### config.mk
export PLATFORM = asap7
export DESIGN_NAME = nv_csa_tree_pipe
export DESIGN_NICKNAME = d
export VERILOG_FILES = /design/src/rtl/nv_csa_tree_pkg.sv /design/src/rtl/nv_csa_level.sv /design/src/rtl/nv_csa_tree_pipe.sv
export SDC_FILE = /design/constraint.sdc
export NUM_CORES = 1
export LEC_CHECK = 0
export BUFFER_PORTS_ARGS = -buffer_cell BUFx4_ASAP7_75t_R
export CORE_ASPECT_RATIO = 1.25
export CORE_UTILIZATION = 30
export CORNER = BC
export CTS_CLUSTER_SIZE = 28
export DETAILED_ROUTE_END_ITERATION = 10
export GPL_TIMING_DRIVEN = 1
export HOLD_SLACK_MARGIN = 2.0
export PLACE_DENSITY_LB_ADDON = 0.05
export SLEW_MARGIN = 15
export SYNTH_ARGS = -nofsm -noshare
export SYNTH_HDL_FRONTEND = slang
export SYNTH_SLANG_ARGS = --single-unit
### constraint.sdc
# times in ps, capacitances in fF
create_clock -name nvdla_core_clk -period 205 [get_ports nvdla_core_clk]
set_clock_uncertainty 15 [all_clocks]
set_input_delay 20.5 -clock nvdla_core_clk [delete_from_list [all_inputs] [get_ports nvdla_core_clk]]
set_output_delay 20.5 -clock nvdla_core_clk [all_outputs]
set_load 1 [all_outputs]
### src/rtl/nv_csa_tree_pkg.sv
// Shared helpers for the pipelined carry-save reduction tree: level/word/stage counts.
package nv_csa_tree_pkg;

  localparam int unsigned CSA_MIN_INPUTS = 2;
  localparam int unsigned CSA_MIN_WIDTH  = 2;

  // Words remaining after lvl 3:2 levels applied to n words.
  function automatic int unsigned csa_words_after(int unsigned n, int unsigned lvl);
    int unsigned w;
    w = n;
    for (int unsigned i = 0; i < lvl; i++) begin
      if (w > 2) w = w - w / 3;
    end
    return w;
  endfunction

  function automatic int unsigned csa_num_levels(int unsigned n);
    int unsigned w;
    int unsigned l;
    w = n;
    l = 0;
    while (w > 2) begin
      w = w - w / 3;
      l = l + 1;
    end
    return l;
  endfunction

  function automatic int unsigned csa_num_stages(int unsigned n, int unsigned lps);
    int unsigned l;
    l = csa_num_levels(n);
    return (l == 0) ? 1 : (l + lps - 1) / lps;
  endfunction

  // Total levels completed once stage s has been loaded.
  function automatic int unsigned csa_stage_last_level(int unsigned n, int unsigned lps,
                                                       int unsigned s);
    int unsigned l;
    l = csa_num_levels(n);
    return ((s + 1) * lps > l) ? l : (s + 1) * lps;
  endfunction

endpackage

### src/rtl/nv_csa_level.sv
// One combinational 3:2 compression level: groups (3k,3k+1,3k+2) -> sum, carry; leftovers pass.
module nv_csa_level
  import nv_csa_tree_pkg::*;
#(
  parameter  int unsigned NUM_IN  = 3,
  parameter  int unsigned WIDTH   = 24,
  localparam int unsigned NUM_OUT = csa_words_after(NUM_IN, 1)
) (
  input  logic [NUM_IN*WIDTH-1:0]  words,
  output logic [NUM_OUT*WIDTH-1:0] reduced
);

  localparam int unsigned GROUPS = NUM_IN / 3;
  localparam int unsigned REM    = NUM_IN % 3;

  for (genvar g = 0; g < GROUPS; g++) begin : g_grp
    logic [WIDTH-1:0] a, b, c;
    logic [WIDTH-2:0] maj;
    assign a = words[(3*g)*WIDTH +: WIDTH];
    assign b = words[(3*g+1)*WIDTH +: WIDTH];
    assign c = words[(3*g+2)*WIDTH +: WIDTH];
    // Carry MSB falls off the word, so only the low WIDTH-1 majority bits matter.
    assign maj = (a[WIDTH-2:0] & b[WIDTH-2:0]) | (a[WIDTH-2:0] & c[WIDTH-2:0]) |
                 (b[WIDTH-2:0] & c[WIDTH-2:0]);
    assign reduced[(2*g)*WIDTH +: WIDTH]   = a ^ b ^ c;
    assign reduced[(2*g+1)*WIDTH +: WIDTH] = {maj, 1'b0};
  end

  for (genvar r = 0; r < REM; r++) begin : g_rem
    assign reduced[(2*GROUPS+r)*WIDTH +: WIDTH] = words[(3*GROUPS+r)*WIDTH +: WIDTH];
  end

endmodule

### src/rtl/nv_csa_tree_pipe.sv
// Pipelined carry-save reduction tree with valid/ready flow control per stage.
// Define NV_CSA_TREE_FINAL_ADD_EN to append a carry-propagate stage (out0 = sum, out1 = 0).
module nv_csa_tree_pipe
  import nv_csa_tree_pkg::*;
#(
  parameter int unsigned NUM_INPUTS       = 5,
  parameter int unsigned WIDTH            = 24,
  parameter int unsigned LEVELS_PER_STAGE = 2
) (
  input  logic                        nvdla_core_clk,
  input  logic                        nvdla_core_rstn,
  input  logic                        in_pvld,
  output logic                        in_prdy,
  input  logic [NUM_INPUTS*WIDTH-1:0] in_pd,
  output logic                        out_pvld,
  input  logic                        out_prdy,
  output logic [WIDTH-1:0]            out0_pd,
  output logic [WIDTH-1:0]            out1_pd
);

  localparam int unsigned S = csa_num_stages(NUM_INPUTS, LEVELS_PER_STAGE);
`ifdef NV_CSA_TREE_FINAL_ADD_EN
  localparam int unsigned NSTG = S + 1;
`else
  localparam int unsigned NSTG = S;
`endif

  logic [NSTG-1:0] v;
  logic [NSTG-1:0] ld;
  logic [NSTG-1:0] up_v;

  // Load enables ripple back from the output: a stage loads if empty or its successor takes it.
  always_comb begin
    ld = '0;
    ld[NSTG-1] = ~v[NSTG-1] | out_prdy;
    for (int s = int'(NSTG) - 2; s >= 0; s--) begin
      ld[s] = ~v[s] | ld[s+1];
    end
  end

  assign up_v     = NSTG'({v, in_pvld});
  assign in_prdy  = ld[0];
  assign out_pvld = v[NSTG-1];

  always_ff @(posedge nvdla_core_clk or negedge nvdla_core_rstn) begin
    if (!nvdla_core_rstn) begin
      v <= '0;
    end else begin
      for (int s = 0; s < int'(NSTG); s++) begin
        if (ld[s]) v[s] <= up_v[s];
      end
    end
  end

  for (genvar s = 0; s < S; s++) begin : g_stg
    localparam int unsigned LV_LO = (s == 0) ? 0 :
        csa_stage_last_level(NUM_INPUTS, LEVELS_PER_STAGE, s - 1);
    localparam int unsigned LV_HI = csa_stage_last_level(NUM_INPUTS, LEVELS_PER_STAGE, s);
    localparam int unsigned NL    = LV_HI - LV_LO;
    localparam int unsigned NIN   = csa_words_after(NUM_INPUTS, LV_LO);
    localparam int unsigned NQ    = csa_words_after(NUM_INPUTS, LV_HI);

    logic [NIN*WIDTH-1:0] d_in;
    logic [NQ*WIDTH-1:0]  d_nxt;
    logic [NQ*WIDTH-1:0]  q;

    if (s == 0) begin : g_src_in
      assign d_in = in_pd;
    end else begin : g_src_stg
      assign d_in = g_stg[s-1].q;
    end

    if (NL == 0) begin : g_pass
      assign d_nxt = d_in;
    end else begin : g_chain
      for (genvar k = 0; k < NL; k++) begin : g_lv
        localparam int unsigned KI = csa_words_after(NUM_INPUTS, LV_LO + k);
        localparam int unsigned KO = csa_words_after(NUM_INPUTS, LV_LO + k + 1);
        logic [KI*WIDTH-1:0] a;
        logic [KO*WIDTH-1:0] y;
        if (k == 0) begin : g_first
          assign a = d_in;
        end else begin : g_next
          assign a = g_lv[k-1].y;
        end
        nv_csa_level #(.NUM_IN(KI), .WIDTH(WIDTH)) u_lvl (.words(a), .reduced(y));
      end
      assign d_nxt = g_lv[NL-1].y;
    end

    // Data only moves when real data arrives, so bubbles do not toggle the registers.
    always_ff @(posedge nvdla_core_clk or negedge nvdla_core_rstn) begin
      if (!nvdla_core_rstn) begin
        q <= '0;
      end else if (ld[s] && up_v[s]) begin
        q <= d_nxt;
      end
    end
  end

  logic [2*WIDTH-1:0] tree_q;
  assign tree_q = g_stg[S-1].q;

`ifdef NV_CSA_TREE_FINAL_ADD_EN
  logic [WIDTH-1:0] fsum;

  always_ff @(posedge nvdla_core_clk or negedge nvdla_core_rstn) begin
    if (!nvdla_core_rstn) begin
      fsum <= '0;
    end else if (ld[S] && up_v[S]) begin
      fsum <= tree_q[WIDTH-1:0] + tree_q[2*WIDTH-1:WIDTH];
    end
  end

  assign out0_pd = fsum;
  assign out1_pd = '0;
`else
  assign out0_pd = tree_q[WIDTH-1:0];
  assign out1_pd = tree_q[2*WIDTH-1:WIDTH];
`endif

endmodule
# Yosys cells after proc, flatten, opt, wreduce, memory -nomap -nowiden
# Index checks and enable logic that the tools add are counted.
# totals
ff_bits,120
latch_bits,0
ramBits,0
rom_bits,0
in_bits,124
output_inout_bits,50
memories,0
# classes
add_sub_neg,0
mul,0
div_mod_pow,0
magnitude_cmp,0
n_eq_ne,0
shift,0
mux,0
n_bitwise,25
n_reduce_logical,2
# op_table
operator,count
$and A23 B23 Y23,9
$xor A24 B24 Y24,6
$or A23 B23 Y23,6
$logic_and A1 B1 Y1,2
$not A1 Y1,2
$or A1 B1 Y1,2

# Depth between registers and ports, before layout
# Gate-level depths: netlist of the first run.
# logic_depth
word_depth,6
depth_mapped,7
ltp_nobuf,5

# By module
# A second synthesis of the first run with hierarchy kept.
# unflattened
hier_cells,814
area_unflattened_um2,104.334
# by_module_without_submodules
mod,instances,cells_per_inst,area_per_inst_um2
nv_csa_tree_pipe,1,523,77.566
nv_csa_level (g_stg[0].g_chain.g_lv[0].u_lvl),1,121,10.673
nv_csa_level (g_stg[0].g_chain.g_lv[1].u_lvl),1,97,8.923
nv_csa_level (g_stg[1].g_chain.g_lv[0].u_lvl),1,73,7.173

# Worst setup path before layout of the first run
# OpenSTA, ideal clock, no wires.
# synth_path
path_kind,flip-flop to flip-flop
start,register v[0]
end,register g_stg[0].q[34]
setup_time_ps,14.7
t_arrival_ps,164.9
path_slack_ps,10.4
path_stages_with_launch,8
n_path_buf,3
period_less_slack_ps,194.6
path_cell_list,DFFASRHQNx1 > OR3x1 > BUFx6f > AND2x4 > BUFx6f > BUFx12f > NAND2x1 > OA21x2
# synth_via
elab_chain_len,3
# synth_lines
item,line,text
from (decl),nv_csa_tree_pipe.sv:28,logic [NSTG-1:0] v;
"from (signal, indexed assignment)",nv_csa_tree_pipe.sv:50,if (ld[s]) v[s] <= up_v[s];
$not A1 Y1,nv_csa_tree_pipe.sv:37,ld[s] = ~v[s] | ld[s+1];
$or A1 B1 Y1,nv_csa_tree_pipe.sv:37,
$logic_and A1 B1 Y1,nv_csa_tree_pipe.sv:95,end else if (ld[s] && up_v[s]) begin
to (signal assigned),nv_csa_tree_pipe.sv:96,q <= d_nxt;
to (decl),nv_csa_tree_pipe.sv:65,logic [NQ*WIDTH-1:0] q;
# Every way passes these cells.
# A chain may end at the register's enable or synchronous reset.

# Worst setup path in the final report of the first run
# layout_path
start,register v[1]
end,register g_stg[1].q[13]
# layout_via
elab_chain_len,3
# layout_lines
item,line,text
$not A1 Y1,nv_csa_tree_pipe.sv:35,ld[NSTG-1] = ~v[NSTG-1] | out_prdy;
$or A1 B1 Y1,nv_csa_tree_pipe.sv:35,
$logic_and A1 B1 Y1,nv_csa_tree_pipe.sv:95,
to (signal assigned),nv_csa_tree_pipe.sv:96,
to (decl),nv_csa_tree_pipe.sv:65,
# Every way passes these cells.

==> results of run 1 <==
placed cells by master, fill, tap and decap left out, drive strengths merged, types with 2 or more instances in the layout:
master / instances
DFFASRHQN: 120
NOR2: 6
NAND2: 90
AO21: 27
FA: 67
OR3: 3
TIEHI: 120
BUF: 424
OA21: 90
AND3: 23
XNOR2: 7
OAI21: 2
INV: 166
cell type report:
class / instances / area (um2)
inverters: 162 / 7.09
tie cells: 121 / 5.29
clock buffers: 28 / 5.22
repair buffers: 396 / 35.1
flip-flops and latches: 120 / 45.5
clock inverters: 4 / 0.306
well taps: 144 / 4.20
fillers: 1656 / 165
multi-input cells: 319 / 37.8
registers in the layout (all words and copies together) (netlist names):
signal,flops
g_stg.q,118
v,2
critical path, stage by stage, from the launching register on:
cell and delay, ps:
DFFASRHQNx1 43, BUFx3 16, BUFx3 14, NOR2x1 15, NOR2x2 22, BUFx6f 24
NAND2x1 12, OA21x2 17
metal layers:
metal | global-route usage (%) | routed length, um | up-vias
M5 | 2.64 | 100 | 0
M1 | - | - | 2616
M6 | 0 | 0 | 0
M3 | 14.9 | 1090 | 349
M4 | 2.57 | 163 | 93
M2 | 15.8 | 818 | 3830
M7 | 0 | 0 | -
where the power goes:
| part | leakage, nW | switching, mW | internal, mW |
|---|---|---|---|
| Combinational | 56.3 | 0.679 | 0.863 |
| Sequential | 14.5 | 0.0763 | 1.16 |
| Clock | 5.07 | 0.369 | 0.705 |
per-stage QoR:
stage,std cells,util [%]
after floorplan,751,-
after global placement,1062,39.3
after detailed placement,1062,39.3
after CTS,1293,45.9
after global routing,1294,46.0
final,1294,46.0
kinds of logic after synthesis:
group	count (synthesis)
adders and majority gates	67
other	2
and+or+nand+nor	124
xor gates and xnor gates	8
DFF	120
buffers and inverters	191
AOI/OAI and AO/OA	120
what timing repair did:
action                                  CTS  global route
hold buffers                            194             1
gates resized for setup                   2             8
setup buffers                             4             0
gates cloned                              1             0
hold endpoints to repair                152             1
pin swaps                                 1             1
endpoints found under the setup margin    1            22
worst min-delay path by stage:
stage / startpoint / to / cells after the start
finish: in_pd[58] / g_stg[0].q[35] / 6
global route: in_pd[52] / g_stg[0].q[29] / 6
CTS: in_pd[72] / g_stg[0].q[0] / 5
detailed placement: out_prdy / v[1] / 2
global placement: nvdla_core_rstn / g_stg[0].q[8] / 1
floorplan: nvdla_core_rstn / g_stg[0].q[0] / 0
==> impl_metrics.json, run 1 <==
{
  "outcome": "complete, no violations",
  "rr_worst_depth": 7,
  "grt_first_pass_wirelength_um": 3610,
  "yosysTopAreaCell": "DFFASRHQNx1",
  "ys_warn_count": 1,
  "cts_buffers": 17,
  "synth_top_cell_area_share_pct": 48.9,
  "ys_seq_elements": 120,
  "path_class": "reg -> reg",
  "drc_errors": 0,
  "tightest_slew_ps": 176,
  "vias_per_cell": 5.32,
  "rsz0062_at_grt": "true",
  "r2r-end": "g_stg[1].q[13]",
  "synthAdderAreaFrac_pct": 14.7,
  "die_w_um": 17.7,
  "avgSynthCellArea_um2": 0.147,
  "clk_latency_ps": 62,
  "final-setup-viol-count": 0,
  "timing.fmax_ghz": 4.93,
  "start_kind": "register",
  "ant_nets": 0,
  "die_h_um": 21.7,
  "timing.final.ws_setup_ps": 2.36,
  "globalRouteTotalUtil_pct": 7.33,
  "wl_per_cell_um": 1.68,
  "vias": 6888,
  "total_power_mw": 3.85,
  "synth-compound-area-share_pct": 12.8,
  "drt-initial-drc-count": 146,
  "fin_area_um2": 140,
  "cp-end-kind": "register",
  "synth_common_cells": "INVx1, DFFASRHQNx1, NAND2x1, OA21x2, FAx1",
  "root_buffer": "BUFx4",
  "clkTransAtPathRegs_ps": 11,
  "totalWireLength_um": 2170,
  "synth_ff_type": "DFFASRHQNx1",
  "worst_ep_required_time_ps": 237,
  "clockBufferDepth": 2,
  "maxSlewHeadroom_pct": 45.1,
  "postSynthCellCount": 632,
  "yosysUniqueCellTypes": 21,
  "synth_comb_area_leader": "adder cells",
  "dp_hpwl_um": 1600,
  "cap_viol_max_count": 0,
  "diodes": 0,
  "synth_simple_gate_area_share_pct": 11.7,
  "async_flop_share_pct": 100,
  "cts_tree": "done",
  "power.leakage_nw": 75.8,
  "yosysSeqAreaShare_pct": 48.9,
  "regToRegSetupSlack_ps": 2,
  "irDropWorstVdd_mv": 7.09,
  "hp-class": "in -> reg",
  "io_pins": 174,
  "pre_cts_slack_ps": 11.8,
  "yosysMostFrequentCell": "INVx1",
  "grt_pass1_vias": 7319,
  "num-nets-final": 1328,
  "port_buffers": 172,
  "min_period_over_period_pct": 98.8,
  "core_area_um2": 305,
  "syn_to_final_growth_pct": 51.1,
  "synth_area_um2": 93.0,
  "worstSetupStartpoint": "v[1]",
  "synth.area.top_cells": "DFFASRHQNx1, FAx1, OA21x2, NAND2x1, INVx1",
  "rows": 72,
  "firstDrtPassIters": 3,
  "hold_ws_ps": 3.44,
  "rr_startpoint": "v[1]",
  "tns_ps": 0,
  "critical_path_arrival_ps": 235,
  "power_density_mw_per_mm2": 27400,
  "die_area_um2": 385,
  "grt_max_degree": 47,
  "drive_above_1_share_pct": 46.0,
  "hold_viol_final": 0,
  "path_max_fanout": 20,
  "htreeDepth": 4,
  "initial_core_util_pct": 30.4,
  "cp-endpoint": "g_stg[1].q[13]",
  "place_congestion": 0.530,
  "place_area_um2": 120,
  "cts_num_sinks": 120,
  "grt-ovfl-total": 0,
  "maxSlewViolCount": 0,
  "period_minus_slack_ps": 203,
  "synth_xor_area_share_pct": 1.38
}
Power figures use the tool's default switching activity.
==> run 2: changes to the inputs <==
- ABC_AREA: not set -> 1
==> impl_metrics.json, run 2 <==
{
  "die_area_um2": 380,
  "worst_ep_required_time_ps": 246,
  "cts_tree": "done",
  "clk_latency_ps": 61,
  "yosysMostFrequentCell": "INVx1",
  "reg.largest.list": "g_stg.q x118, v x2",
  "irDropWorstVdd_mv": 8.56,
  "routed-wl-m4_um": 162,
  "period_minus_slack_ps": 212,
  "m2Wirelength_um": 726,
  "vias": 6573,
  "final_common_cell": "BUFx4",
  "final-setup-viol-count": 8,
  "power.switching_mw": 1.07,
  "async_flop_share_pct": 100,
  "hold_viol_final": 0,
  "drive_above_1_share_pct": 38.9,
  "synth_top_cell_area_share_pct": 49.6,
  "m3_length_um": 996,
  "tightest_slew_ps": 107,
  "dp_hpwl_um": 1470,
  "layoutNonFillerInstCount": 1250,
  "hold_ws_ps": 3.96,
  "rows": 72,
  "grt-ovfl-total": 0,
  "ant_nets": 0,
  "failed_checks": "negative setup slack",
  "yosysTopAreaCell": "DFFASRHQNx1",
  "diodes": 0,
  "min_to": "g_stg[0].q[2]",
  "drc_errors": 0,
  "hp-start": "in_pd[50]",
  "pwr-share-seq_pct": 32.1,
  "path_max_fanout": 34,
  "final_cell_mix": "BUFx4, BUFx2, INVx1, DFFASRHQNx1, TIEHIx1",
  "grt_first_pass_wirelength_um": 3210,
  "hold_depth": 6,
  "die_h_um": 21.5,
  "cap_viol_max_count": 0,
  "initial_core_util_pct": 30.2,
  "firstDrtPassIters": 3,
  "synth_ff_type": "DFFASRHQNx1",
  "min_period_over_period_pct": 104,
  "cp-end-kind": "register",
  "rr_worst_depth": 6,
  "outcome": "finished, violations left",
  "root_buffer": "BUFx4",
  "core_area_um2": 303,
  "cts_num_sinks": 120,
  "total_power_mw": 3.65,
  "yosysSeqAreaShare_pct": 49.6,
  "synth_area_um2": 91.7,
  "p_sw_share_pct": 29.4,
  "htreeDepth": 4,
  "clkPwrFrac_pct": 28.7,
  "maxSlewHeadroom_pct": 66.5,
  "synth_common_cells": "INVx1, DFFASRHQNx1, AO21x1",
  "timing.fmax_ghz": 4.71,
  "start_kind": "register",
  "timing.final.ws_setup_ps": -7.20,
  "largest_reg_flops": 118,
  "intPower_mw": 2.58,
  "clockBufferDepth": 2,
  "grt_max_degree": 42,
  "hp-class": "in -> reg",
  "port_buffers": 172,
  "power_density_mw_per_mm2": 26600,
  "die_w_um": 17.6,
  "path_class": "reg -> reg",
  "synth.area.top_cells": "DFFASRHQNx1, FAx1, AO21x1, NOR2x1, INVx1",
  "rr_startpoint": "v[1]",
  "grt_pass1_vias": 6944,
  "power.leakage_nw": 69.3,
  "ys_seq_elements": 120,
  "rsz0062_at_grt": "true",
  "totalWireLength_um": 1980,
  "regMostFlops": "g_stg.q",
  "globalRouteTotalUtil_pct": 6.63,
  "r2r-end": "g_stg[0].q[62]",
  "dp_cells": 1054,
  "yosysUniqueCellTypes": 23,
  "wl_per_cell_um": 1.58,
  "num-nets-final": 1288,
  "cts_buffers": 17,
  "io_pins": 174,
  "power_frac_comb_pct": 39.2,
  "clkTransAtPathRegs_ps": 11,
  "critical_path_arrival_ps": 253,
  "ys_warn_count": 1,
  "postSynthCellCount": 628,
  "drt-initial-drc-count": 107,
  "vias_per_cell": 5.26,
  "avgSynthCellArea_um2": 0.146,
  "regToRegSetupSlack_ps": -7,
  "syn_to_final_growth_pct": 49.6,
  "place_congestion": 0.524,
  "maxSlewViolCount": 0
}
run 2: cell types whose count changed in the layout (fill, tap and decap cells not counted), sizes merged, moves of 3 or more:
cell	previous run	this run
AO21	27	116
NAND2	90	1
OA21	90	2
NOR2	6	93
BUF	424	384
AND2	1	24
AND3	23	0
XNOR2	7	2
OR3	3	0
XOR2	1	4
run 2: kinds of logic (layout without fill, tap and decap cells):
kind of cell | Yosys count | count (layout) | synth area share (%)
simple gates | 118 | 118 | 11.3
compound gates | 124 | 124 | 12.3
buf+inv | 191 | 550 | 10.7
xor+xnor | 6 | 6 | 1.05
flops | 120 | 120 | 49.6
other cells | 2 | 121 | 0.0955
fa+ha+maj | 67 | 67 | 14.9
run 2: final cells by class:
class | count | area [um2]
tie cells | 121 | 5.29
well taps | 144 | 4.20
multi-input cells | 315 | 36.7
clock buffers | 28 | 5.28
repair buffers | 356 | 32.9
flip-flops and latches | 120 | 45.5
inverters | 166 | 7.29
fillers | 1613 | 166
run 2: how the worst max path moves through the flow:
stage	cells past startpoint	slack, ps	end	start
6_report	6	-7	g_stg[0].q[62]	v[1]
5_1_grt	6	-13	g_stg[0].q[62]	v[1]
4_1_cts	4	1	in_prdy	v[1]
3_5_place_dp	5	15	g_stg[0].q[0]	v[1]
3_3_place_gp	5	15	g_stg[0].q[0]	v[1]
2_1_floorplan	6	26	g_stg[0].q[53]	v[1]
run 2: timing repair:
item	CTS	global route
hold endpoints to repair	196	0
hold buffers	165	0
gates cloned	0	1
pin swaps	2	8
setup buffers	1	1
setup endpoints to repair	1	11
gates resized for setup	1	11
run 2: power groups by stage:
| stage | combinational [mW] | clock [mW] | sequential [mW] |
|---|---|---|---|
| 2_1_floorplan | 0.886 | 0 | 1.18 |
| 3_3_place_gp | 1.33 | 0 | 1.19 |
| 3_5_place_dp | 1.34 | 0 | 1.19 |
| 4_1_cts | 1.44 | 1.07 | 1.17 |
| 5_1_grt | 1.51 | 1.09 | 1.18 |
| 6_report | 1.43 | 1.05 | 1.17 |
run 2: through the flow:
stage / setup slack [ps] / cell area (um2) / setup TNS [ps] / util [%]
global placement: 14.6 / 119 / 0 / 39.2
global route: -13.2 / 137 / -41.0 / 45.2
detailed placement: 15.1 / 119 / 0 / 39.2
finish: -7.20 / 137 / -37.8 / 45.2
CTS: 1.01 / 136 / 0 / 44.9
floorplan: 26.0 / 96.9 / 0 / -
run 2: metal layers:
layer	part of all wire (%)	vias to the layer above	global-route usage, %
M2	37	3678	14.0
M5	4.6	0	2.28
M7	0	-	0
M1	-	2510	-
M3	50	293	13.5
M6	0	0	0
M4	8.2	92	2.75
run 2: critical path, cell delays in order (launching register included):
cell,delay (ps)
DFFASRHQNx1,48
NOR2x2,15
AO21x2,31
BUFx24,26
AND2x4,24
AO21x2,17
BUFx2,13
==> run 3: changes to the inputs <==
--- a/constraint.sdc
+++ b/constraint.sdc
@@ -4,3 +4,3 @@
 set_input_delay 20.5 -clock nvdla_core_clk [delete_from_list [all_inputs] [get_ports nvdla_core_clk]]
 set_output_delay 20.5 -clock nvdla_core_clk [all_outputs]
-set_load 1 [all_outputs]
+set_load 5 [all_outputs]
==> impl_metrics.json, run 3 (synthesized netlist as in run 2, its figures left out) <==
{
  "critPathTopFamily": "compound AO/OA/AOI/OAI gates",
  "cts_buffers": 17,
  "crit_chain": "NOR2x2, AO21x2, BUFx24, AND2x4, AO21x2, BUFx2",
  "critical_path_arrival_ps": 253,
  "dp_cells": 1054,
  "start_kind": "register",
  "path_buf_inv": 2,
  "maxSlewHeadroom_pct": 66.0,
  "power_density_mw_per_mm2": 28100,
  "cts_num_sinks": 120,
  "crit_top_cell": "AO21x2",
  "path_max_fanout": 34,
  "final-setup-viol-count": 8,
  "m3_length_um": 997,
  "diodes": 0,
  "port_buffers": 172,
  "grt_max_degree": 42,
  "hp-class": "in -> reg",
  "drive_above_1_share_pct": 38.9,
  "cap_viol_max_count": 0,
  "die_area_um2": 380,
  "num-nets-final": 1288,
  "grt-ovfl-total": 0,
  "routed-wl-m4_um": 161,
  "final_common_cell": "BUFx4",
  "m2Wirelength_um": 729,
  "cp-end-kind": "register",
  "maxSlewViolCount": 0,
  "worst_ep_required_time_ps": 246,
  "irDropWorstVdd_mv": 8.59,
  "wl_per_cell_um": 1.58,
  "drc_errors": 0,
  "htreeDepth": 4,
  "ant_nets": 0,
  "syn_to_final_growth_pct": 49.7,
  "io_pins": 174,
  "drt-initial-drc-count": 105,
  "period_minus_slack_ps": 212,
  "root_buffer": "BUFx4",
  "failed_checks": "negative setup slack",
  "hold_viol_final": 0,
  "die_w_um": 17.6,
  "firstDrtPassIters": 3,
  "vias": 6580,
  "grt_pass1_vias": 6942,
  "fill_cells": 1612,
  "tightest_slew_ps": 109,
  "totalWireLength_um": 1980,
  "total_power_mw": 3.85,
  "multi_input_area_um2": 36.7,
  "largest_reg_flops": 118,
  "clkTransAtPathRegs_ps": 11,
  "cts_tree": "done",
  "dp_hpwl_um": 1470,
  "core_area_um2": 303,
  "place_congestion": 0.524,
  "globalRouteTotalUtil_pct": 6.63,
  "grt_first_pass_wirelength_um": 3210,
  "clockBufferDepth": 2,
  "outcome": "finished, violations left",
  "clk_latency_ps": 61,
  "final_cell_mix": "BUFx4, BUFx2, INVx1, DFFASRHQNx1, TIEHIx1",
  "die_h_um": 21.5,
  "power.leakage_nw": 69.4,
  "seq_area_um2": 45.5,
  "vias_per_cell": 5.26,
  "rows": 72,
  "timing.final.ws_setup_ps": -7.24,
  "cpPeakStageDelay_ps": 48,
  "reg.largest.list": "g_stg.q x118, v x2",
  "layoutNonFillerInstCount": 1250,
  "rsz0062_at_grt": "true",
  "path_class": "reg -> reg",
  "min_period_over_period_pct": 104,
  "regMostFlops": "g_stg.q",
  "cp_slowest_cell": "DFFASRHQNx1",
  "initial_core_util_pct": 30.2,
  "timing.fmax_ghz": 4.71,
  "hold_ws_ps": 3.96
}
==> run 3: final cells by class <==
| type | count | share of cell area, % |
|---|---|---|
| Clock buffer | 28 | 3.85 |
| Timing Repair Buffer | 356 | 24.0 |
| Multi-Input combinational cell | 315 | 26.8 |
| Tap cell | 144 | 3.06 |
| Inverter | 166 | 5.31 |
| Sequential cell | 120 | 33.2 |
| Tie cell | 121 | 3.86 |
==> run 3: routing by layer <==
metal / GRT usage (%) / part of all wire, %
M2: 14.0 / 37
M3: 13.5 / 50
M4: 2.75 / 8.1
M5: 2.28 / 4.6
M6: 0 / 0
M7: 0 / 0
==> run 3: report_power, final <==
group	switching, mW	internal, mW	total [mW]	leakage [nW]
combinational	0.857	0.778	1.64	50.7
clock	0.341	0.707	1.05	4.94
sequential	0.0757	1.10	1.17	13.8
==> run 3: what timing repair did <==
action / in CTS / in global routing
setup buffers: 1 / 1
pin swaps: 1 / 8
endpoints found under the hold margin: 196 / 0
gates cloned: 0 / 1
resized for setup: 2 / 12
endpoints found under the setup margin: 1 / 11
hold buffers: 165 / 0
==> run 3: worst min-delay path, delay by kind of cell <==
kind / cells / cell delay (ps)
adder cells (fa/ha/maj): 2 / 25
AO/OA/AOI/OAI: 1 / 13
AND/OR/NAND/NOR: 1 / 9
buffers and inverters: 2 / 24
==> run 3: final timing paths <==
path / startpoint / endpoint / slack, ps / cells after the start
max reg2reg: v[1] / g_stg[0].q[62] / -7 / 6
min: in_pd[50] / g_stg[0].q[2] / 4 / 6
max: v[1] / g_stg[0].q[62] / -7 / 6
min in group asynchronous: nvdla_core_rstn / g_stg[0].q[62] / 5 / 5
min reg2reg: g_stg[1].q[25] / g_stg[1].q[25] / 25 / 1
max in group asynchronous: nvdla_core_rstn / g_stg[1].q[1] / 90 / 6
==> run 3: through the flow <==
step | utilization (%) | worst slack, ps | setup TNS (ps) | instance area, um2
after floorplan | - | 26.0 | 0 | 96.9
after detailed placement | 39.2 | 15.1 | 0 | 119
after global placement | 39.2 | 14.6 | 0 | 119
final | 45.2 | -7.24 | -38.0 | 137
after CTS | 44.9 | 0.322 | 0 | 136
after global routing | 45.2 | -13.2 | -40.2 | 137
